This run uses the ASAP7 PDK with modified .lib files. The gates' delay, capacitance and power values were changed, so the results differ from those of the original ASAP7. The other PDK files (.lef, .gds, wire RC) are unchanged.

===== config.mk =====
export PLATFORM = asap7
export DESIGN_NAME = sliced_cmp
export DESIGN_NICKNAME = d
export VERILOG_FILES = /design/src/rtl/sliced_cmp.sv
export SDC_FILE = /design/constraint.sdc
export NUM_CORES = 1
export LEC_CHECK = 0
export ABC_CLOCK_PERIOD_IN_PS = 370
export BUFFER_PORTS_ARGS = -buffer_cell BUFx2_ASAP7_75t_R
export CORE_MARGIN = 1
export CORE_UTILIZATION = 30
export CORNER = TC
export DETAILED_ROUTE_END_ITERATION = 10
export PLACE_DENSITY = 0.53
export SLEW_MARGIN = 40
export SYNTH_ARGS = -nofsm -noshare
export SYNTH_HDL_FRONTEND = slang
export SYNTH_SLANG_ARGS = --single-unit
export TC_NLDM_LIB_FILES = /design/modified/asap7sc7p5t_AO_RVT_TT_nldm_211120.lib /design/modified/asap7sc7p5t_INVBUF_RVT_TT_nldm_220122.lib /design/modified/asap7sc7p5t_OA_RVT_TT_nldm_211120.lib /design/modified/asap7sc7p5t_SIMPLE_RVT_TT_nldm_211120.lib /design/modified/asap7sc7p5t_SEQ_RVT_TT_nldm_220123.lib

===== constraint.sdc =====
# times in ps, capacitances in fF
create_clock -name clk -period 370 [get_ports clk]
set_input_delay 0 -clock clk [delete_from_list [all_inputs] [get_ports clk]]
set_output_delay 0 -clock clk [all_outputs]
set_load 5 [all_outputs]

===== src/rtl/sliced_cmp.sv =====
// sliced_cmp: multi-cycle branch comparator that scans operands one SLICE at a time, MSB slice first.
// Optional early termination on the first differing slice is enabled by defining SLICED_CMP_EARLY_EXIT_EN.

package sliced_cmp_pkg;
  typedef logic [2:0] branch_funct3_t;

  localparam branch_funct3_t F3_BEQ  = 3'b000;
  localparam branch_funct3_t F3_BNE  = 3'b001;
  localparam branch_funct3_t F3_BLT  = 3'b100;
  localparam branch_funct3_t F3_BGE  = 3'b101;
  localparam branch_funct3_t F3_BLTU = 3'b110;
  localparam branch_funct3_t F3_BGEU = 3'b111;
endpackage

module sliced_cmp
  import sliced_cmp_pkg::*;
#(
  parameter int unsigned WIDTH = 32,
  parameter int unsigned SLICE = 8
) (
  input  logic             clk,
  input  logic             rst_n,
  input  logic             req_valid,
  output logic             req_ready,
  input  branch_funct3_t   cmpop,
  input  logic [WIDTH-1:0] a,
  input  logic [WIDTH-1:0] b,
  output logic             resp_valid,
  input  logic             resp_ready,
  output logic             out
);

  localparam int unsigned N    = WIDTH / SLICE;
  localparam int unsigned IDXW = (N > 1) ? $clog2(N) : 1;

`ifdef SLICED_CMP_EARLY_EXIT_EN
  localparam bit EarlyExit = 1'b1;
`else
  localparam bit EarlyExit = 1'b0;
`endif

  typedef enum logic [1:0] {
    IDLE = 2'd0,
    BUSY = 2'd1,
    DONE = 2'd2
  } state_t;

  state_t           state_q, state_d;
  logic [IDXW-1:0]  idx_q, idx_d;
  logic             eq_q, eq_d;
  logic             lt_q, lt_d;
  branch_funct3_t   op_q, op_d;
  logic [WIDTH-1:0] a_q, a_d;
  logic [WIDTH-1:0] b_q, b_d;
  logic             req_ready_q, req_ready_d;
  logic             resp_valid_q, resp_valid_d;
  logic             out_q, out_d;

  logic [SLICE-1:0] slice_a, slice_b;
  logic             top_signed;
  logic             slice_differ;
  logic             slice_lt;
  int unsigned      base;

  function automatic logic branch_result(input branch_funct3_t op, input logic eq, input logic lt);
    logic r;
    unique case (op)
      F3_BEQ:          r = eq;
      F3_BNE:          r = !eq;
      F3_BLT, F3_BLTU: r = lt;
      // bge/bgeu and the reserved encodings 010/011 all resolve as "greater or equal"
      default:         r = !lt;
    endcase
    return r;
  endfunction

  always_comb begin
    base         = 32'(idx_q) * SLICE;
    slice_a      = a_q[base +: SLICE];
    slice_b      = b_q[base +: SLICE];
    top_signed   = (idx_q == IDXW'(N - 1)) && ((op_q == F3_BLT) || (op_q == F3_BGE));
    slice_differ = (slice_a != slice_b);
    slice_lt     = top_signed ? ($signed(slice_a) < $signed(slice_b)) : (slice_a < slice_b);
  end

  always_comb begin
    state_d      = state_q;
    idx_d        = idx_q;
    eq_d         = eq_q;
    lt_d         = lt_q;
    op_d         = op_q;
    a_d          = a_q;
    b_d          = b_q;
    req_ready_d  = req_ready_q;
    resp_valid_d = resp_valid_q;
    out_d        = out_q;

    unique case (state_q)
      IDLE: begin
        if (req_valid) begin
          op_d        = cmpop;
          a_d         = a;
          b_d         = b;
          idx_d       = IDXW'(N - 1);
          eq_d        = 1'b1;
          lt_d        = 1'b0;
          req_ready_d = 1'b0;
          state_d     = BUSY;
        end
      end

      BUSY: begin
        // Only the most significant differing slice decides the ordering
        if (eq_q && slice_differ) begin
          eq_d = 1'b0;
          lt_d = slice_lt;
        end
        if ((idx_q == '0) || (EarlyExit && eq_q && slice_differ)) begin
          state_d      = DONE;
          resp_valid_d = 1'b1;
          out_d        = branch_result(op_q, eq_d, lt_d);
        end else begin
          idx_d = idx_q - 1'b1;
        end
      end

      DONE: begin
        if (resp_ready) begin
          state_d      = IDLE;
          resp_valid_d = 1'b0;
          out_d        = 1'b0;
          req_ready_d  = 1'b1;
        end
      end

      default: begin
        state_d      = IDLE;
        resp_valid_d = 1'b0;
        out_d        = 1'b0;
        req_ready_d  = 1'b1;
      end
    endcase
  end

  always_ff @(posedge clk or negedge rst_n) begin
    if (!rst_n) begin
      state_q      <= IDLE;
      idx_q        <= '0;
      eq_q         <= 1'b1;
      lt_q         <= 1'b0;
      op_q         <= '0;
      a_q          <= '0;
      b_q          <= '0;
      req_ready_q  <= 1'b1;
      resp_valid_q <= 1'b0;
      out_q        <= 1'b0;
    end else begin
      state_q      <= state_d;
      idx_q        <= idx_d;
      eq_q         <= eq_d;
      lt_q         <= lt_d;
      op_q         <= op_d;
      a_q          <= a_d;
      b_q          <= b_d;
      req_ready_q  <= req_ready_d;
      resp_valid_q <= resp_valid_d;
      out_q        <= out_d;
    end
  end

  assign req_ready  = req_ready_q;
  assign resp_valid = resp_valid_q;
  assign out        = out_q;

endmodule


===== asap7_excerpts/config.mk =====
# From asap7/config.mk (excerpt)
# A value set with ?= is a default, which the design's own settings replace.
export DONT_USE_CELLS          = *x1p*_ASAP7* *xp*_ASAP7*
export DONT_USE_CELLS          += SDF* ICG*
export MIN_ROUTING_LAYER       ?= M2
export MIN_CLK_ROUTING_LAYER   ?= M4
export MAX_ROUTING_LAYER       ?= M7

===== asap7_excerpts/tech.lef =====
# From asap7/lef/asap7_tech_1x_201209.lef (excerpt)
LAYER M1
  TYPE ROUTING ;
  DIRECTION VERTICAL ;
  PITCH 0.036 ;
  WIDTH 0.018 ;
END M1
LAYER M2
  TYPE ROUTING ;
  DIRECTION HORIZONTAL ;
  WIDTH 0.018 ;
  PITCH 0.045 0.036 ;
END M2
LAYER M3
  TYPE ROUTING ;
  DIRECTION VERTICAL ;
  PITCH 0.036 ;
  WIDTH 0.018 ;
END M3
LAYER M4
  TYPE ROUTING ;
  DIRECTION HORIZONTAL ;
  PITCH 0.048 ;
  WIDTH 0.024 ;
END M4
LAYER M5
  TYPE ROUTING ;
  DIRECTION VERTICAL ;
  PITCH 0.048 ;
  WIDTH 0.024 ;
END M5
LAYER M6
  TYPE ROUTING ;
  DIRECTION HORIZONTAL ;
  PITCH 0.064 ;
  WIDTH 0.032 ;
END M6
LAYER M7
  TYPE ROUTING ;
  DIRECTION VERTICAL ;
  PITCH 0.064 ;
  WIDTH 0.032 ;
  TYPE ROUTING ;
  DIRECTION VERTICAL ;
END M7
# From asap7/lef/asap7sc7p5t_28_R_1x_220121a.lef (excerpt)
SITE asap7sc7p5t
  CLASS CORE ;
  SIZE 0.054 BY 0.270 ;
END asap7sc7p5t

===== asap7_excerpts/setRC.tcl =====
# From asap7/setRC.tcl (excerpt)
# Resistance in kohm and capacitance in fF, per um of wire. Final timing uses extracted values instead.
set_layer_rc -layer M2 -resistance 4.62311E-02 -capacitance 1.84542E-01
set_layer_rc -layer M3 -resistance 3.63251E-02 -capacitance 1.53955E-01
set_layer_rc -layer M4 -resistance 2.03083E-02 -capacitance 1.89434E-01
set_layer_rc -layer M5 -resistance 1.93005E-02 -capacitance 1.71593E-01
set_layer_rc -layer M6 -resistance 1.18619E-02 -capacitance 1.76146E-01
set_layer_rc -layer M7 -resistance 1.25311E-02 -capacitance 1.47030E-01
set_wire_rc -signal -resistance 3.23151E-02 -capacitance 1.73323E-01
set_wire_rc -clock -resistance 5.13971E-02 -capacitance 1.44549E-01

===== asap7_excerpts/modified/cells.lib =====
/* modified .lib (not the original values) */
/* Excerpt of the modified library that the flow read. Cells: for some kinds of gate, the type with
   the most total area after synthesis of the first run. Some cells of the worst setup path after
   synthesis of the first run are included. Delay tables are given for some arcs of that path, cut
   to the rows and columns near its slews and loads. Of an arc's conditions, only those that set its
   delay on the path are kept. The other tables are samples, cut to their first index points. Units
   and nominal conditions, the same in each file, are given once. Everything else is left out. */
/* /design/modified/asap7sc7p5t_AO_RVT_TT_nldm_211120.lib (modified) */
library (asap7sc7p5t_AO_RVT_TT_nldm_211120) {
  delay_model : table_lookup;
  capacitive_load_unit (1,ff);
  leakage_power_unit : "1pW";
  time_unit : "1ps";
  voltage_unit : "1V";
  nom_voltage : 0.7;
  lu_table_template (delay_template_7x7_x1) {
    variable_1 : input_net_transition;
    variable_2 : total_output_net_capacitance;
  }
  power_lut_template (power_template_7x7_x1) {
    variable_1 : input_transition_time;
    variable_2 : total_output_net_capacitance;
  }
  cell (AO211x2_ASAP7_75t_R) {
    area : 0.23328;
    pin (Y) {
      direction : output;
      function : "(A1 * A2) + (B) + (C)";
      timing () {
        related_pin : "B";
        timing_sense : positive_unate;
        timing_type : combinational;
        when : "(A1 * !A2 * !C)";
        cell_rise (delay_template_7x7_x1) {
          index_1 ("5, 10, 20");
          index_2 ("1.44, 2.88, 5.76");
          values ( \
            "20.3204, 23.5825, 29.2232", \
            "21.8237, 25.0781, 30.7179", \
            "24.8531, 28.1021, 33.739" \
          );
        }
      }
    }
    pin (A1) {
      direction : input;
      capacitance : 0.687536;
    }
    pin (A2) {
      direction : input;
      capacitance : 0.647816;
    }
    pin (B) {
      direction : input;
      capacitance : 0.623302;
    }
    pin (C) {
      direction : input;
      capacitance : 0.6535;
    }
  }
  cell (AO21x1_ASAP7_75t_R) {
    area : 0.08748;
    leakage_power () {
      value : 167.44;
    }
    pin (Y) {
      direction : output;
      function : "(A1 * A2) + (B)";
      internal_power () {
        related_pin : "B";
        when : "(!A1 * !A2)";
        rise_power (power_template_7x7_x1) {
          index_1 ("5, 10");
          index_2 ("0.72, 1.44");
          values ( \
            "0.104104, 0.10828", \
            "0.0998194, 0.103759" \
          );
        }
      }
    }
    pin (A1) {
      direction : input;
      capacitance : 0.422579;
    }
    pin (A2) {
      direction : input;
      capacitance : 0.433215;
    }
    pin (B) {
      direction : input;
      capacitance : 0.43376;
    }
  }
}
/* /design/modified/asap7sc7p5t_INVBUF_RVT_TT_nldm_220122.lib (modified) */
library (asap7sc7p5t_INVBUF_RVT_TT_nldm_211120) {
  lu_table_template (delay_template_7x7_x1) {
    variable_1 : input_net_transition;
    variable_2 : total_output_net_capacitance;
  }
  power_lut_template (power_template_7x7_x1) {
    variable_1 : input_transition_time;
    variable_2 : total_output_net_capacitance;
  }
  cell (BUFx2_ASAP7_75t_R) {
    area : 0.0729;
    leakage_power () {
      value : 140.519;
    }
    pin (Y) {
      direction : output;
      function : "A";
      internal_power () {
        related_pin : "A";
        rise_power (power_template_7x7_x1) {
          index_1 ("5, 10");
          index_2 ("1.44, 2.88, 5.76");
          values ( \
            "0.166841, 0.17482, 0.182025", \
            "0.163342, 0.170658, 0.178817" \
          );
        }
      }
    }
    pin (A) {
      direction : input;
      capacitance : 0.507565;
    }
  }
  cell (BUFx6f_ASAP7_75t_R) {
    area : 0.1458;
    pin (Y) {
      direction : output;
      function : "A";
      timing () {
        related_pin : "A";
        timing_sense : positive_unate;
        timing_type : combinational;
        cell_rise (delay_template_7x7_x1) {
          index_1 ("5, 10, 20");
          index_2 ("2.88, 5.76");
          values ( \
            "14.3951, 16.7682", \
            "16.0915, 18.4597", \
            "19.331, 21.6896" \
          );
        }
      }
    }
    pin (A) {
      direction : input;
      capacitance : 1.14273;
    }
  }
  cell (INVx1_ASAP7_75t_R) {
    area : 0.04374;
    leakage_power () {
      value : 54.2283;
    }
    pin (Y) {
      direction : output;
      function : "!A";
      timing () {
        related_pin : "A";
        timing_sense : negative_unate;
        timing_type : combinational;
        cell_rise (delay_template_7x7_x1) {
          index_1 ("10, 20");
          index_2 ("0.72, 1.44");
          values ( \
            "8.69936, 11.6159", \
            "11.5932, 15.2686" \
          );
        }
      }
    }
    pin (A) {
      direction : input;
      capacitance : 0.51454;
    }
  }
}
/* /design/modified/asap7sc7p5t_OA_RVT_TT_nldm_211120.lib (modified) */
library (asap7sc7p5t_OA_RVT_TT_nldm_211120) {
  lu_table_template (delay_template_7x7_x1) {
    variable_1 : input_net_transition;
    variable_2 : total_output_net_capacitance;
  }
  cell (OA211x2_ASAP7_75t_R) {
    area : 0.11664;
    leakage_power () {
      value : 172.706;
    }
    pin (Y) {
      direction : output;
      function : "(A1 * B * C) + (A2 * B * C)";
      timing () {
        related_pin : "A1";
        timing_sense : positive_unate;
        timing_type : combinational;
        cell_rise (delay_template_7x7_x1) {
          index_1 ("10, 20, 40");
          index_2 ("1.44, 2.88, 5.76");
          values ( \
            "35.6777, 41.0738, 50.0611", \
            "39.6618, 45.0384, 53.9991", \
            "47.1201, 52.5184, 61.497" \
          );
        }
      }
    }
    pin (A1) {
      direction : input;
      capacitance : 0.556425;
    }
    pin (A2) {
      direction : input;
      capacitance : 0.589275;
    }
    pin (B) {
      direction : input;
      capacitance : 0.448946;
    }
    pin (C) {
      direction : input;
      capacitance : 0.461078;
    }
  }
}
/* /design/modified/asap7sc7p5t_SIMPLE_RVT_TT_nldm_211120.lib (modified) */
library (asap7sc7p5t_SIMPLE_RVT_TT_nldm_211120) {
  lu_table_template (delay_template_7x7_x1) {
    variable_1 : input_net_transition;
    variable_2 : total_output_net_capacitance;
  }
  cell (AND2x2_ASAP7_75t_R) {
    area : 0.08748;
    leakage_power () {
      value : 170.756;
    }
    pin (Y) {
      direction : output;
      function : "(A * B)";
    }
    pin (A) {
      direction : input;
      capacitance : 0.41566;
    }
    pin (B) {
      direction : input;
      capacitance : 0.452637;
    }
  }
  cell (AND5x1_ASAP7_75t_R) {
    area : 0.11664;
    pin (Y) {
      direction : output;
      function : "(A * B * C * D * E)";
      timing () {
        related_pin : "D";
        timing_sense : positive_unate;
        timing_type : combinational;
        cell_rise (delay_template_7x7_x1) {
          index_1 ("5, 10");
          index_2 ("5.76, 11.52");
          values ( \
            "55.9338, 77.8162", \
            "56.9539, 78.8372" \
          );
        }
      }
    }
    pin (A) {
      direction : input;
      capacitance : 0.44329;
    }
    pin (B) {
      direction : input;
      capacitance : 0.402189;
    }
    pin (C) {
      direction : input;
      capacitance : 0.401391;
    }
    pin (D) {
      direction : input;
      capacitance : 0.402629;
    }
    pin (E) {
      direction : input;
      capacitance : 0.434321;
    }
  }
  cell (MAJx2_ASAP7_75t_R) {
    area : 0.13122;
    leakage_power () {
      value : 180.91;
    }
    pin (Y) {
      direction : output;
      function : "(A * B) + (A * C) + (B * C)";
      timing () {
        related_pin : "A";
        timing_sense : positive_unate;
        timing_type : combinational;
        cell_rise (delay_template_7x7_x1) {
          index_1 ("5, 10");
          index_2 ("1.44, 2.88");
          values ( \
            "16.3549, 19.257", \
            "17.4682, 20.3645" \
          );
        }
      }
    }
    pin (A) {
      direction : input;
      capacitance : 0.645427;
    }
    pin (B) {
      direction : input;
      capacitance : 1.21793;
    }
    pin (C) {
      direction : input;
      capacitance : 1.03573;
    }
  }
  cell (NAND2x1_ASAP7_75t_R) {
    area : 0.08748;
    leakage_power () {
      value : 143.24;
    }
    pin (Y) {
      direction : output;
      function : "(!A) + (!B)";
      timing () {
        related_pin : "A";
        timing_sense : negative_unate;
        timing_type : combinational;
        cell_rise (delay_template_7x7_x1) {
          index_1 ("5, 10, 20");
          index_2 ("0.72, 1.44");
          values ( \
            "8.30168, 10.673", \
            "9.674, 12.1232", \
            "12.6006, 15.0036" \
          );
        }
      }
    }
    pin (A) {
      direction : input;
      capacitance : 1.0694;
    }
    pin (B) {
      direction : input;
      capacitance : 1.06956;
    }
  }
  cell (NOR2x1_ASAP7_75t_R) {
    area : 0.08748;
    leakage_power () {
      value : 72.2153;
    }
    pin (Y) {
      direction : output;
      function : "(!A * !B)";
      timing () {
        related_pin : "A";
        timing_sense : negative_unate;
        timing_type : combinational;
        cell_rise (delay_template_7x7_x1) {
          index_1 ("5, 10, 20");
          index_2 ("0.72, 1.44");
          values ( \
            "7.31197, 9.52236", \
            "8.49657, 10.7244", \
            "10.3774, 12.8564" \
          );
        }
      }
    }
    pin (A) {
      direction : input;
      capacitance : 0.781061;
    }
    pin (B) {
      direction : input;
      capacitance : 0.7934;
    }
  }
  cell (OR2x2_ASAP7_75t_R) {
    area : 0.08748;
    leakage_power () {
      value : 204.253;
    }
    pin (Y) {
      direction : output;
      function : "(A) + (B)";
      timing () {
        related_pin : "A";
        timing_sense : positive_unate;
        timing_type : combinational;
        cell_rise (delay_template_7x7_x1) {
          index_1 ("5, 10");
          index_2 ("1.44, 2.88, 5.76");
          values ( \
            "14.3914, 17.0155, 21.7098", \
            "15.7636, 18.4002, 23.0966" \
          );
        }
      }
    }
    pin (A) {
      direction : input;
      capacitance : 0.385105;
    }
    pin (B) {
      direction : input;
      capacitance : 0.395781;
    }
  }
  cell (TIEHIx1_ASAP7_75t_R) {
    area : 0.04374;
    leakage_power () {
      value : 0.762845;
    }
    pin (H) {
      direction : output;
      function : "1";
    }
  }
  cell (XOR2x2_ASAP7_75t_R) {
    area : 0.16038;
    leakage_power () {
      value : 229.723;
    }
    pin (Y) {
      direction : output;
      function : "(A * !B) + (!A * B)";
      timing () {
        related_pin : "A";
        timing_sense : positive_unate;
        timing_type : combinational;
        when : "!B";
        cell_rise (delay_template_7x7_x1) {
          index_1 ("5, 10, 20");
          index_2 ("1.44, 2.88, 5.76");
          values ( \
            "16.1261, 18.861, 23.5482", \
            "16.9706, 19.7037, 24.3908", \
            "18.5365, 21.2568, 25.9276" \
          );
        }
      }
    }
    pin (A) {
      direction : input;
      capacitance : 0.755086;
    }
    pin (B) {
      direction : input;
      capacitance : 0.797065;
    }
  }
}
/* /design/modified/asap7sc7p5t_SEQ_RVT_TT_nldm_220123.lib (modified) */
library (asap7sc7p5t_SEQ_RVT_TT_nldm_220123) {
  lu_table_template (delay_template_7x7) {
    variable_1 : input_net_transition;
    variable_2 : total_output_net_capacitance;
  }
  power_lut_template (passive_power_template_7x1) {
    variable_1 : input_transition_time;
  }
  cell (DFFASRHQNx1_ASAP7_75t_R) {
    area : 0.37908;
    leakage_power () {
      value : 354.923;
    }
    pin (QN) {
      direction : output;
      function : "IQN";
      timing () {
        related_pin : "CLK";
        timing_sense : non_unate;
        timing_type : rising_edge;
        cell_fall (delay_template_7x7) {
          index_1 ("5, 10");
          index_2 ("0.72, 1.44, 2.88");
          values ( \
            "39.2372, 43.5998, 50.4121", \
            "40.5208, 44.8934, 51.7091" \
          );
        }
      }
    }
    pin (CLK) {
      direction : input;
      capacitance : 0.351803;
      internal_power () {
        when : "(!D * !RESETN * !SETN * !QN)";
        rise_power (passive_power_template_7x1) {
          index_1 ("5, 10, 20");
          values ( \
            "0.352458, 0.348623, 0.342181" \
          );
        }
      }
    }
    pin (D) {
      direction : input;
      capacitance : 0.426876;
    }
    pin (RESETN) {
      direction : input;
      capacitance : 0.56224;
    }
    pin (SETN) {
      direction : input;
      capacitance : 0.820382;
    }
    ff (IQN,IQNN) {
      clear : "!SETN";
      clocked_on : "CLK";
      next_state : "!D";
      preset : "!RESETN";
    }
  }
}

# results with the modified .lib
==> Cells and area after synthesis of the first run, for the excerpt's cell types <==
{ "synth_cells_by_type": {"columns": ["cell_type", "count", "total_area_um2"], "rows": [
  ["DFFASRHQNx1", 76, 28.810],
  ["BUFx2", 90, 6.561],
  ["AO21x1", 73, 6.386],
  ["NOR2x1", 54, 4.724],
  ["AO211x2", 19, 4.432],
  ["AND2x2", 38, 3.324],
  ["OA211x2", 22, 2.566],
  ["NAND2x1", 23, 2.012],
  ["INVx1", 32, 1.400],
  ["OR2x2", 6, 0.525],
  ["XOR2x2", 3, 0.481],
  ["BUFx6f", 2, 0.292],
  ["MAJx2", 2, 0.262],
  ["AND5x1", 2, 0.233],
  ["TIEHIx1", 1, 0.044],
  ["types not in the excerpt (21)", 37, 4.841],
  ["total", 480, 66.893]
]} }

==> Slew, load and delay along the worst setup path after synthesis of the first run <==
OpenSTA, ideal clock, no wires.
{ "synth_launch": {"path_kind": "reg2reg", "launch_clk_at_ps": 0.0} }
{ "synth_arcs": {"columns": ["cell_type", "pins", "edges", "input_transition_ps", "load_fF", "arc_delay_ps"], "rows": [
  ["DFFASRHQNx1", "CLK to QN", "rise to fall", 0.0, 1.14, 40.5],
  ["BUFx6f", "A to Y", "fall to fall", 18.8, 8.88, 24.6],
  ["BUFx4f", "A to Y", "fall to fall", 14.6, 7.27, 24.8],
  ["OA211x2", "A2 to Y", "fall to fall", 16.5, 1.83, 46.6],
  ["OA221x2", "A2 to Y", "fall to fall", 22.0, 0.95, 51.9],
  ["INVx1", "A to Y", "fall to rise", 15.7, 0.49, 9.3],
  ["AND4x1", "D to Y", "rise to rise", 9.6, 1.14, 30.6],
  ["BUFx6f", "A to Y", "rise to rise", 17.2, 4.91, 20.1],
  ["AO211x2", "A1 to Y", "rise to rise", 11.4, 0.70, 24.0],
  ["AND5x1", "D to Y", "rise to rise", 9.1, 0.55, 37.0],
  ["OA211x2", "A1 to Y", "rise to rise", 14.3, 0.61, 34.3],
  ["AO211x2", "B to Y", "rise to rise", 14.1, 0.43, 20.8]
]} }
{ "synth_capture": {"arrival_ps": 364.4, "required_ps": 356.0, "path_slack_ps": -8.4} }

# results with the modified .lib
==> flow_summary_export.csv, run 1 <==
group,metric,value,unit
detailed_routing,routed_wl,1410,um
setup_path,criticalPathCategory,"reg2reg",
placed_design,total_cell_area_at_the_placement_stage,74.4,sq um
yosys,post_synth_and_or_nand_nor_area_fraction,17.7,%
detailed_routing,routed-wl-m4,78,um
cts,worst_skew_pair.late_latency,62,ps
timing,final.period_utilization,105,%
detailed_routing,count_of_nets_left_with_antenna_violations_after_detail_routing,0,
cells_and_area,layout-drive-gt1-share,54.2,%
power_and_ir_drop,share_comb_of_total_power,58.3,%
detailed_routing,vias,4969,
timing,timing_max_transition_violations_final,0,
setup_path,reg2reg_from,"idx_q[0]",
cells_and_area,final_nets,845,
setup_path,ff2ff_setup_slack,-20,ps
power_and_ir_drop,share_seq_of_total_power,34.5,%
floorplanning,pin_count,74,
cts,cts.sinks,76,
timing,fin_crit,390,ps
hold_path,worstHoldPathCells,6,
setup_path,end_kind,"flip-flop",
yosys,seq_area_frac_synth,43.1,%
hold_path,hold_path.startpoint,"resp_ready",
setup_path,worst-endpoint-arrival,437,ps
yosys,synth_compound_gate_area_share,24.6,%
timing,report.final.setup_viol,1,
detailed_routing,post_drt_wl_per_cell,1.58,um
setup_path,timing.rr.end,"out",
timing,max_slew.worst_pin.slew,135,ps
cts,cts_root_buf,"BUFx4",
timing,finClkSkew,4.33,ps
cts,ctsHtreeMaxLevel,3,
power_and_ir_drop,clkPwrFrac,7.1,%
floorplanning,floorplan.core_area,221,sq um
grt,grtUsageTotal,6.18,%
power_and_ir_drop,pint,1250,uW
power_and_ir_drop,p_leak,0.0705,uW
setup_path,largest_fanout_of_any_net_on_the_critical_path,6,
placed_design,io_buf_count,73,
placed_design,finalWeightedCongestion,0.561,
yosys,synthAdderAreaFrac,0.392,%
cells_and_area,antenna-diode-count,0,
timing,grt_setup_unrepaired,"true",
timing,max_slew_margin,57.7,%
grt,globalRouteOverflowTotal,0,
timing,fmax,2.57,GHz
floorplanning,die_height,16.9,um
yosys,syn_area_per_cell,0.139,sq um
timing,worst_slack,-19.9,ps
cts,cts_max_path_buffers,2,
setup_path,data_required_time_at_the_worst_endpoint,417,ps
floorplanning,initial_core_util,30.2,%
yosys,post_synth_num_cell_types,36,
power_and_ir_drop,pwr_density_cell,20100,nW/um^2
cells_and_area,layout-area-overhead-vs-synth,35.6,%
outcome,status,"complete, but fails checks",
timing,final-hold-violation-count,0,
cts,clk_transition_reported_paths,20,ps
floorplanning,die_width,16.9,um
cells_and_area,finish.utilization,41.0,%
detailed_routing,detail_route.drc_violations,0,
floorplanning,fp.dieArea,287,sq um
run,maxCapViolations,0,
grt,first_global_vias,4946,
cells_and_area,post-route-cell-area,90.7,sq um
power_and_ir_drop,power.switching,574,uW
setup_path,worst_setup_path_start_kind,"flip-flop",
detailed_routing,routed_via_density,5.59,
grt,global_route_wire_length_before_repair,2270,um
yosys,synth-seq-cells,76,
hold_path,timing.hold.worst_endpoint,"state_q[1]",
cts,cts_tree,"done",
yosys,synth_cells,480,
power_and_ir_drop,peakVddDrop,0.00448,V
yosys,post_synth_xor_area_fraction,0.959,%
yosys,ys.warnings.count,1,
hold_path,class_of_the_tightest_hold_or_removal_check,"in2reg",
detailed_routing,m3WireLength,741,um
yosys,synth.cell_area,66.9,sq um
power_and_ir_drop,p_sw_share,31.5,%
detailed_routing,dr.first_iter.drc_count,147,
outcome,failed_checks,"setup timing",
setup_path,r2r_cells,11,
detailed_routing,detail_route.wirelength.m2,540,um
cts,cts_buffers,9,
detailed_routing,drt-pass1-iter-count,4,
yosys,synth_comb_area_leader,"compound AO/OA/AOI/OAI gates",
floorplanning,num_rows,55,
placed_design,place_hpwl,1020,um
grt,grt_max_degree,73,
## power groups by stage
| stage | clock [uW] | combinational (uW) | sequential [uW] |
|---|---|---|---|
| floorplan | 0 | 902 | 615 |
| global route | 140 | 1120 | 638 |
| detailed placement | 0 | 920 | 637 |
| CTS | 133 | 1040 | 630 |
| global placement | 0 | 913 | 636 |
| finish | 130 | 1060 | 629 |
## worst max-delay path by stage
stage / from / end / slack (ps) / depth (start not counted)
3_5_place_dp: idx_q[1] / out / -27 / 11
6_report: idx_q[0] / out / -20 / 11
4_1_cts: idx_q[0] / out / -21 / 11
2_1_floorplan: idx_q[0] / out / -4 / 12
3_3_place_gp: idx_q[1] / out / -29 / 11
5_1_grt: idx_q[0] / out / -28 / 11
## stage by stage
step / setup WS, ps / hold WS (ps) / setup TNS, ps / total power [uW] / instances
after floorplan: -4.03 / -20.0 / -4.03 / 1520 / 555
after global placement: -28.7 / 23.3 / -34.4 / 1550 / 676
after detailed placement: -27.4 / 23.5 / -32.5 / 1560 / 676
after CTS: -21.2 / -42.6 / -21.2 / 1810 / 836
after global routing: -27.6 / 1.19 / -28.1 / 1890 / 889
final: -19.9 / 3.63 / -19.9 / 1820 / 889
## cell type report
cell class,instances,area [sq um]
Tie cell,76,3.32
Clock inverter,4,0.277
Tap cell,110,3.21
Fill cell,1160,131
Inverter,32,1.41
Timing Repair Buffer,304,23.2
Multi-Input combinational cell,275,29.3
Clock buffer,12,1.22
Sequential cell,76,28.8
## cells in the mapped netlist, drive strengths merged
cell type,number,share of area [%]
BUF,96,11
DFFASRHQN,76,43
AO21,73,9.5
NOR2,54,7.1
AND2,38,5.0
INV,32,2.1
NAND2,23,3.0
OA211,22,3.8
AO211,19,6.6
OA21,6,0.92
OR2,6,0.78
AND4,5,0.78
OAI21,4,0.70
AOI211,3,0.78
XOR2,3,0.72
AND5,2,0.35
AOI21,2,0.35
MAJ,2,0.39
OR3,2,0.26
AND3,1,0.13
AO221,1,0.22
AO22,1,0.20
AO31,1,0.35
AO32,1,0.17
AOI221,1,0.31
NAND3,1,0.24
OA221,1,0.35
OAI22,1,0.22
OR4,1,0.15
TIEHI,1,0.065
XNOR2,1,0.24
## state kept, by name, summed over array words and instances, names as in the netlist
| name | cells |
|---|---|
| a_q | 32 |
| b_q | 32 |
| eq_q | 1 |
| idx_q | 2 |
| lt_q | 1 |
| op_q | 3 |
| out | 1 |
| req_ready | 1 |
| resp_valid | 1 |
| state_q | 2 |
## timing repair
| item | CTS | global route |
|---|---|---|
| hold endpoints to repair | 112 | 62 |
| hold buffers | 141 | 52 |
| pin swaps | 0 | 1 |
| resized for setup | 9 | 2 |
| setup endpoints to repair | 2 | 2 |
| setup buffers | 3 | 1 |
## worst max-delay path, cell delays in order (launching register included)
cell	delay [ps]
DFFASRHQNx1	62
BUFx6f	28
NAND2x1	7
OA211x2	47
OA211x2	47
AOI211x1	20
AND4x1	37
BUFx6f	20
AND5x1	36
AO221x1	18
OA211x2	34
AO211x2	20
## routing by layer
| metal | vias to the layer above | track usage (%) | part of all wire [%] |
|---|---|---|---|
| M4 | 53 | 1.95 | 5.5 |
| M6 | 0 | 0 | 0 |
| M3 | 182 | 13.2 | 53 |
| M5 | 0 | 1.91 | 3.4 |
| M1 | 2041 | - | - |
| M2 | 2693 | 13.0 | 38 |
| M7 | - | 0 | 0 |
## cell usage in the layout, fill, tap and decap left out, types with 22 or more instances in the layout
master       netlist  layout
AND2x2            38      37
AO21x1            73      73
BUFx2             90     267
BUFx3              1      30
DFFASRHQNx1       76      76
INVx1             32      31
NAND2x1           23      23
NOR2x1            54      54
OA211x2           22      22
TIEHIx1            1      76
## cell families (layout without fill, tap and decap cells)
kind of cell | count (synthesis) | in the layout
simple gates | 133 | 133
flops | 76 | 76
fa+ha+maj | 2 | 2
other cells | 1 | 76
xor+xnor | 4 | 4
buf+inv | 128 | 352
compound gates | 136 | 136
(Power assumes the default switching activity.)
==> inputs of run 2 (changes only) <==
- ABC_CLOCK_PERIOD_IN_PS: 370 -> 361
- PLACE_DENSITY: 0.53 -> 0.51
- clock period: 370 -> 361 ps (I/O delays scaled with it)
# results with the modified .lib
==> run 2 against run 1 <==
Compared with the run above: the run still ends with setup timing unresolved; critical endpoint unchanged; sequential cell count did not move; die area did not move; total power rose by 1.8%; largest power group unchanged; core utilization rose by 0.12 points; sequential share of layout area fell by 0.092 points; clock skew fell by 0.85 ps; highest routed layer unchanged; via count rose by 0.48%; cell count rose by 0.11%; design area rose by 0.29%; count of clock-buffer cells in the layout did not move; critical path type unchanged; clock power rose by 4%; largest cell class unchanged.
==> flow_summary_export.csv, run 2 (synthesized netlist as in run 1, its figures left out) <==
group,metric,value,unit
floorplanning,floorplan.core_area,221,sq um
detailed_routing,routed_wl,1420,um
cells_and_area,final_nets,846,
cells_and_area,layout_common_cells,"267 x BUFx2, 76 x DFFASRHQNx1, 76 x TIEHIx1",
power_and_ir_drop,clkPwrFrac,7.3,%
power_and_ir_drop,power.switching,586,uW
detailed_routing,dr.first_iter.drc_count,128,
hold_path,class_of_the_tightest_hold_or_removal_check,"in2reg",
detailed_routing,drt-pass1-iter-count,4,
setup_path,reg2reg_from,"idx_q[0]",
cells_and_area,layout-drive-gt1-share,54.2,%
setup_path,worst_setup_path_start_kind,"flip-flop",
setup_path,worst-endpoint-arrival,428,ps
grt,grtUsageTotal,6.17,%
setup_path,largest_fanout_of_any_net_on_the_critical_path,18,
cts,clk_transition_reported_paths,21,ps
timing,final.period_utilization,105,%
timing,fmax,2.63,GHz
timing,final-hold-violation-count,0,
outcome,status,"complete, but fails checks",
cells_and_area,layout-area-overhead-vs-synth,36.0,%
setup_path,data_required_time_at_the_worst_endpoint,410,ps
cts,cts_max_path_buffers,2,
timing,fin_crit,380,ps
floorplanning,initial_core_util,30.2,%
cells_and_area,top_regs,"a_q: 32 flops, b_q: 32 flops, op_q: 3 flops",
detailed_routing,vias,4993,
timing,worst_slack,-18.6,ps
placed_design,io_buf_count,73,
setup_path,end_kind,"flip-flop",
floorplanning,num_rows,55,
placed_design,finalWeightedCongestion,0.551,
timing,report.final.setup_viol,2,
cells_and_area,register_area,28.8,sq um
cts,cts_tree,"done",
cells_and_area,nFillCells,1206,
cts,cts.repair_timing.setup_buffer_count,0,
hold_path,hold_path.startpoint,"a[27]",
power_and_ir_drop,p_sw_share,31.6,%
setup_path,timing.critical_path.from,"idx_q[0]",
power_and_ir_drop,share_seq_of_total_power,34.6,%
grt,first_global_vias,4832,
cts,cts_buffers,9,
cts,cts_root_buf,"BUFx4",
timing,timing_max_transition_violations_final,0,
cells_and_area,antenna-diode-count,0,
cts,ctsHtreeMaxLevel,3,
placed_design,numPlacedInstances,679,
setup_path,criticalPathCategory,"reg2reg",
timing,finClkSkew,3.47,ps
floorplanning,die_height,16.9,um
cts,cts.sinks,76,
placed_design,place_hpwl,1010,um
timing,max_slew_margin,59.0,%
run,maxCapViolations,0,
floorplanning,fp.dieArea,287,sq um
timing,max_slew.worst_pin.slew,131,ps
placed_design,dp_slack,-15.1,ps
cells_and_area,layout_commonest_cell,"BUFx2",
grt,grt_max_degree,92,
floorplanning,pin_count,74,
cells_and_area,finish.cell_count_without_fillers,890,
power_and_ir_drop,p_leak,0.0708,uW
timing,grt_setup_unrepaired,"true",
power_and_ir_drop,peakVddDrop,0.00495,V
power_and_ir_drop,share_comb_of_total_power,58.1,%
power_and_ir_drop,pint,1270,uW
floorplanning,die_width,16.9,um
cells_and_area,multiInputGateArea,29.2,sq um
power_and_ir_drop,pwr_density_cell,20400,nW/um^2
detailed_routing,routed_via_density,5.61,
timing,holdWs,5.71,ps
grt,global_route_wire_length_before_repair,2250,um
detailed_routing,post_drt_wl_per_cell,1.59,um
grt,globalRouteOverflowTotal,0,
detailed_routing,count_of_nets_left_with_antenna_violations_after_detail_routing,0,
detailed_routing,detail_route.drc_violations,0,
cts,worst_skew_pair.late_latency,61,ps
outcome,failed_checks,"setup timing",
==> run 2: layout make-up <==
type                            count  share of cell area [%]
Multi-Input combinational cell    275                    32.1
Clock buffer                       12                    1.35
Clock inverter                      4                   0.304
Sequential cell                    76                    31.7
Inverter                           32                    1.55
Tap cell                          110                    3.53
Tie cell                           76                    3.65
Timing Repair Buffer              305                    25.8
==> run 2: final timing paths <==
| check | slack, ps | cells after the start | endpoint |
|---|---|---|---|
| hold reg to reg | 42 | 1 | req_ready |
| max in group asynchronous | 269 | 8 | lt_q |
| hold / removal | 6 | 5 | a_q[27] |
| min in group asynchronous | 16 | 6 | a_q[2] |
| setup / recovery | -19 | 10 | out |
| setup reg to reg | -19 | 10 | out |
==> run 2: metrics by stage <==
stage | cell area, sq um | setup TNS, ps | util, % | total power (uW)
after global placement | 74.9 | -15.5 | 33.8 | 1600
final | 91.0 | -28.1 | 41.1 | 1860
after floorplan | 70.2 | -13.0 | - | 1560
after global routing | 91.0 | -44.5 | 41.1 | 1930
after CTS | 86.7 | -24.6 | 39.2 | 1850
after detailed placement | 74.9 | -20.8 | 33.8 | 1610
==> run 2: metal layers <==
layer  GRT usage [%]  wire length, um  vias up
M7                 0                0        -
M6                 0                0        0
M5              1.87               46        0
M4              1.97               83       56
M3              13.0              731      185
M2              13.2              555     2709
M1                 -                -     2043
==> run 2: critical path: stages, from the launching register on <==
cell	delay (ps)
DFFASRHQNx1	51
BUFx6f	28
NAND2x1	9
OA211x2	48
OA211x2	47
AOI211x1	19
AND4x2	42
AO211x2	27
AND5x1	37
OA211x2	35
AO211x2	20
==> run 2: timing repair <==
| action | 4_1_cts | 5_1_grt |
|---|---|---|
| gates resized for setup | 2 | 0 |
| hold endpoints to repair | 116 | 102 |
| hold buffers | 141 | 52 |
| setup endpoints to repair | 2 | 2 |
==> run 2: power by group through the flow <==
stage | sequential [uW] | combinational, uW | clock, uW
finish | 642 | 1080 | 135
global placement | 654 | 947 | 0
CTS | 644 | 1070 | 138
detailed placement | 652 | 955 | 0
global route | 651 | 1130 | 146
floorplan | 630 | 925 | 0
==> inputs of run 3 (changes only) <==
- ABC_CLOCK_PERIOD_IN_PS: 361 -> 475
- BUFFER_PORTS_ARGS: -buffer_cell BUFx2_ASAP7_75t_R -> unset
- DONT_BUFFER_PORTS: unset -> 1
- PLACE_DENSITY: 0.51 -> 0.48
- clock period: 361 -> 475 ps (I/O delays scaled with it)
# results with the modified .lib
==> run 3 against run 2 <==
Compared with the run above: highest routed layer unchanged; wire length down 0.42%; first-iteration DRC count fell by 45%; clock power is 26% lower; cell count decreased by 3.9%; total power decreased by 27%; count of clock-buffer cells in the layout unchanged; the flow now finishes without violations; critical endpoint unchanged.
==> flow_summary_export.csv, run 3 (synthesized netlist as in run 1, its figures left out) <==
group,metric,value,unit
grt,grtUsageTotal,5.89,%
run,maxCapViolations,0,
setup_path,data_required_time_at_the_worst_endpoint,522,ps
setup_path,critical-path-top-delay-family,"compound AO/OA/AOI/OAI gates",
cts,ctsHtreeMaxLevel,3,
cells_and_area,final_nets,811,
floorplanning,die_height,16.9,um
cts,cts_buffers,9,
floorplanning,num_rows,55,
cells_and_area,layout-area-overhead-vs-synth,30.9,%
cts,cts.sinks,76,
placed_design,finalWeightedCongestion,0.556,
outcome,status,"finished, final reports clean",
cells_and_area,register_area,28.8,sq um
grt,global_route_wire_length_before_repair,2130,um
setup_path,worst-endpoint-arrival,468,ps
placed_design,io_buf_count,0,
cells_and_area,antenna-diode-count,0,
setup_path,worst_setup_path_start_kind,"flip-flop",
timing,fmax,2.38,GHz
cts,clk_transition_reported_paths,20,ps
timing,final.period_utilization,88.6,%
setup_path,max_stage_delay,64,ps
timing,finClkSkew,3.42,ps
detailed_routing,routed_via_density,5.73,
timing,grt_setup_unrepaired,"false",
detailed_routing,dr.first_iter.drc_count,70,
setup_path,largest_fanout_of_any_net_on_the_critical_path,53,
timing,timing_max_transition_violations_final,0,
timing,max_slew.worst_pin.slew,179,ps
power_and_ir_drop,p_leak,0.0669,uW
cts,cts_root_buf,"BUFx4",
floorplanning,fp.dieArea,287,sq um
timing,max_slew_margin,44.0,%
floorplanning,initial_core_util,30.2,%
detailed_routing,detail_route.wirelength.m2,582,um
detailed_routing,routed-wl-m4,82,um
floorplanning,die_width,16.9,um
cells_and_area,layout-drive-gt1-share,51.8,%
cells_and_area,multiInputGateArea,29.2,sq um
detailed_routing,post_drt_wl_per_cell,1.65,um
setup_path,end_kind,"flip-flop",
power_and_ir_drop,power,1360,uW
timing,final-hold-violation-count,0,
detailed_routing,routed_wl,1410,um
cts,cts_tree,"done",
cts,cts_max_path_buffers,2,
setup_path,cpMostUsedCell,"OA211x2",
cells_and_area,layout_commonest_cell,"BUFx2",
floorplanning,pin_count,74,
floorplanning,floorplan.core_area,221,sq um
power_and_ir_drop,peakVddDrop,0.00382,V
cts,worst_skew_pair.late_latency,61,ps
timing,report.final.setup_viol,0,
detailed_routing,m3WireLength,701,um
detailed_routing,detail_route.drc_violations,0,
cells_and_area,top_regs,"a_q: 32 flops, b_q: 32 flops, op_q: 3 flops",
cells_and_area,nFillCells,1165,
grt,first_global_vias,4227,
setup_path,critical_path_buffer_and_inverter_count,1,
hold_path,class_of_the_tightest_hold_or_removal_check,"in2reg",
grt,grt_max_degree,117,
power_and_ir_drop,pwr_density_cell,15500,nW/um^2
placed_design,place_hpwl,959,um
cells_and_area,layout_common_cells,"264 x BUFx2, 76 x DFFASRHQNx1, 76 x TIEHIx1",
timing,fin_crit,421,ps
grt,globalRouteOverflowTotal,0,
detailed_routing,count_of_nets_left_with_antenna_violations_after_detail_routing,0,
setup_path,cell_by_cell_listing_of_the_critical_path,"BUFx6f -> OA211x2 -> OA211x2 -> AOI211x1 -> AND4x1 -> AO211x2 -> AND5x1 -> OA211x2 -> AO211x2",
detailed_routing,drt-pass1-iter-count,4,
setup_path,slowest_stage,"OA211x2",
timing,tns,0,ps
setup_path,criticalPathCategory,"reg2reg",
detailed_routing,vias,4899,
## run 3: power by group
| part | internal (uW) | total [uW] | switching [uW] | leakage [uW] |
|---|---|---|---|---|
| clock | 44.0 | 99.5 | 55.5 | 0.00173 |
| sequential | 422 | 488 | 66.2 | 0.0159 |
| combinational | 456 | 770 | 315 | 0.0493 |
| total | 921 | 1360 | 436 | 0.0669 |
## run 3: layout make-up
class                      instances  area share [%]
clock buffer                      12            1.35
clock inverter                     4           0.333
inverter                          32            1.60
multi-input combinational        275            33.3
sequential                        76            32.9
tap                              110            3.66
tie                               76            3.80
timing repair buffer             270            23.0
## run 3: what timing repair did
action / 4_1_cts / 5_1_grt
setup endpoints to repair: 0 / 0
setup buffers: 0 / 0
hold buffers: 121 / 143
hold endpoints to repair: 151 / 69
## run 3: worst paths after layout
path                             from    endpoint  slack, ps  cells past startpoint
max                          idx_q[0]         out         54                      9
min                        resp_ready  state_q[1]          5                      6
min reg2reg                 req_ready   req_ready         43                      1
max in group asynchronous       rst_n   req_ready        415                      5
min in group asynchronous       rst_n  resp_valid         17                      5
max reg2reg                  idx_q[0]         out         54                      9
## run 3: worst min-delay path, cell delays in order
cell,delay [ps]
BUFx2,13
BUFx2,16
OR3x1,11
BUFx2,15
NAND2x1,5
BUFx2,16
## run 3: layer usage
layer  track usage [%]  up-vias  share of wire (%)
M6                   0        0                  0
M5                1.70        0                3.1
M2                13.4     2699                 41
M1                   -     1973                  -
M4                2.27       47                5.8
M7                   0        -                  0
M3                11.6      180                 50
## run 3: per-stage QoR
| stage | hold WS (ps) | setup WS, ps | area (sq um) | util, % | std cells |
|---|---|---|---|---|---|
| detailed placement | -12.1 | 58.4 | 66.6 | 30.1 | 575 |
| CTS | -45.1 | 53.4 | 77.1 | 34.9 | 712 |
| floorplan | -20.0 | 96.6 | 70.2 | - | 555 |
| global placement | -12.3 | 64.6 | 66.6 | 30.1 | 575 |
| global route | 2.10 | 38.5 | 87.6 | 39.6 | 855 |
| finish | 5.14 | 54.1 | 87.6 | 39.6 | 855 |
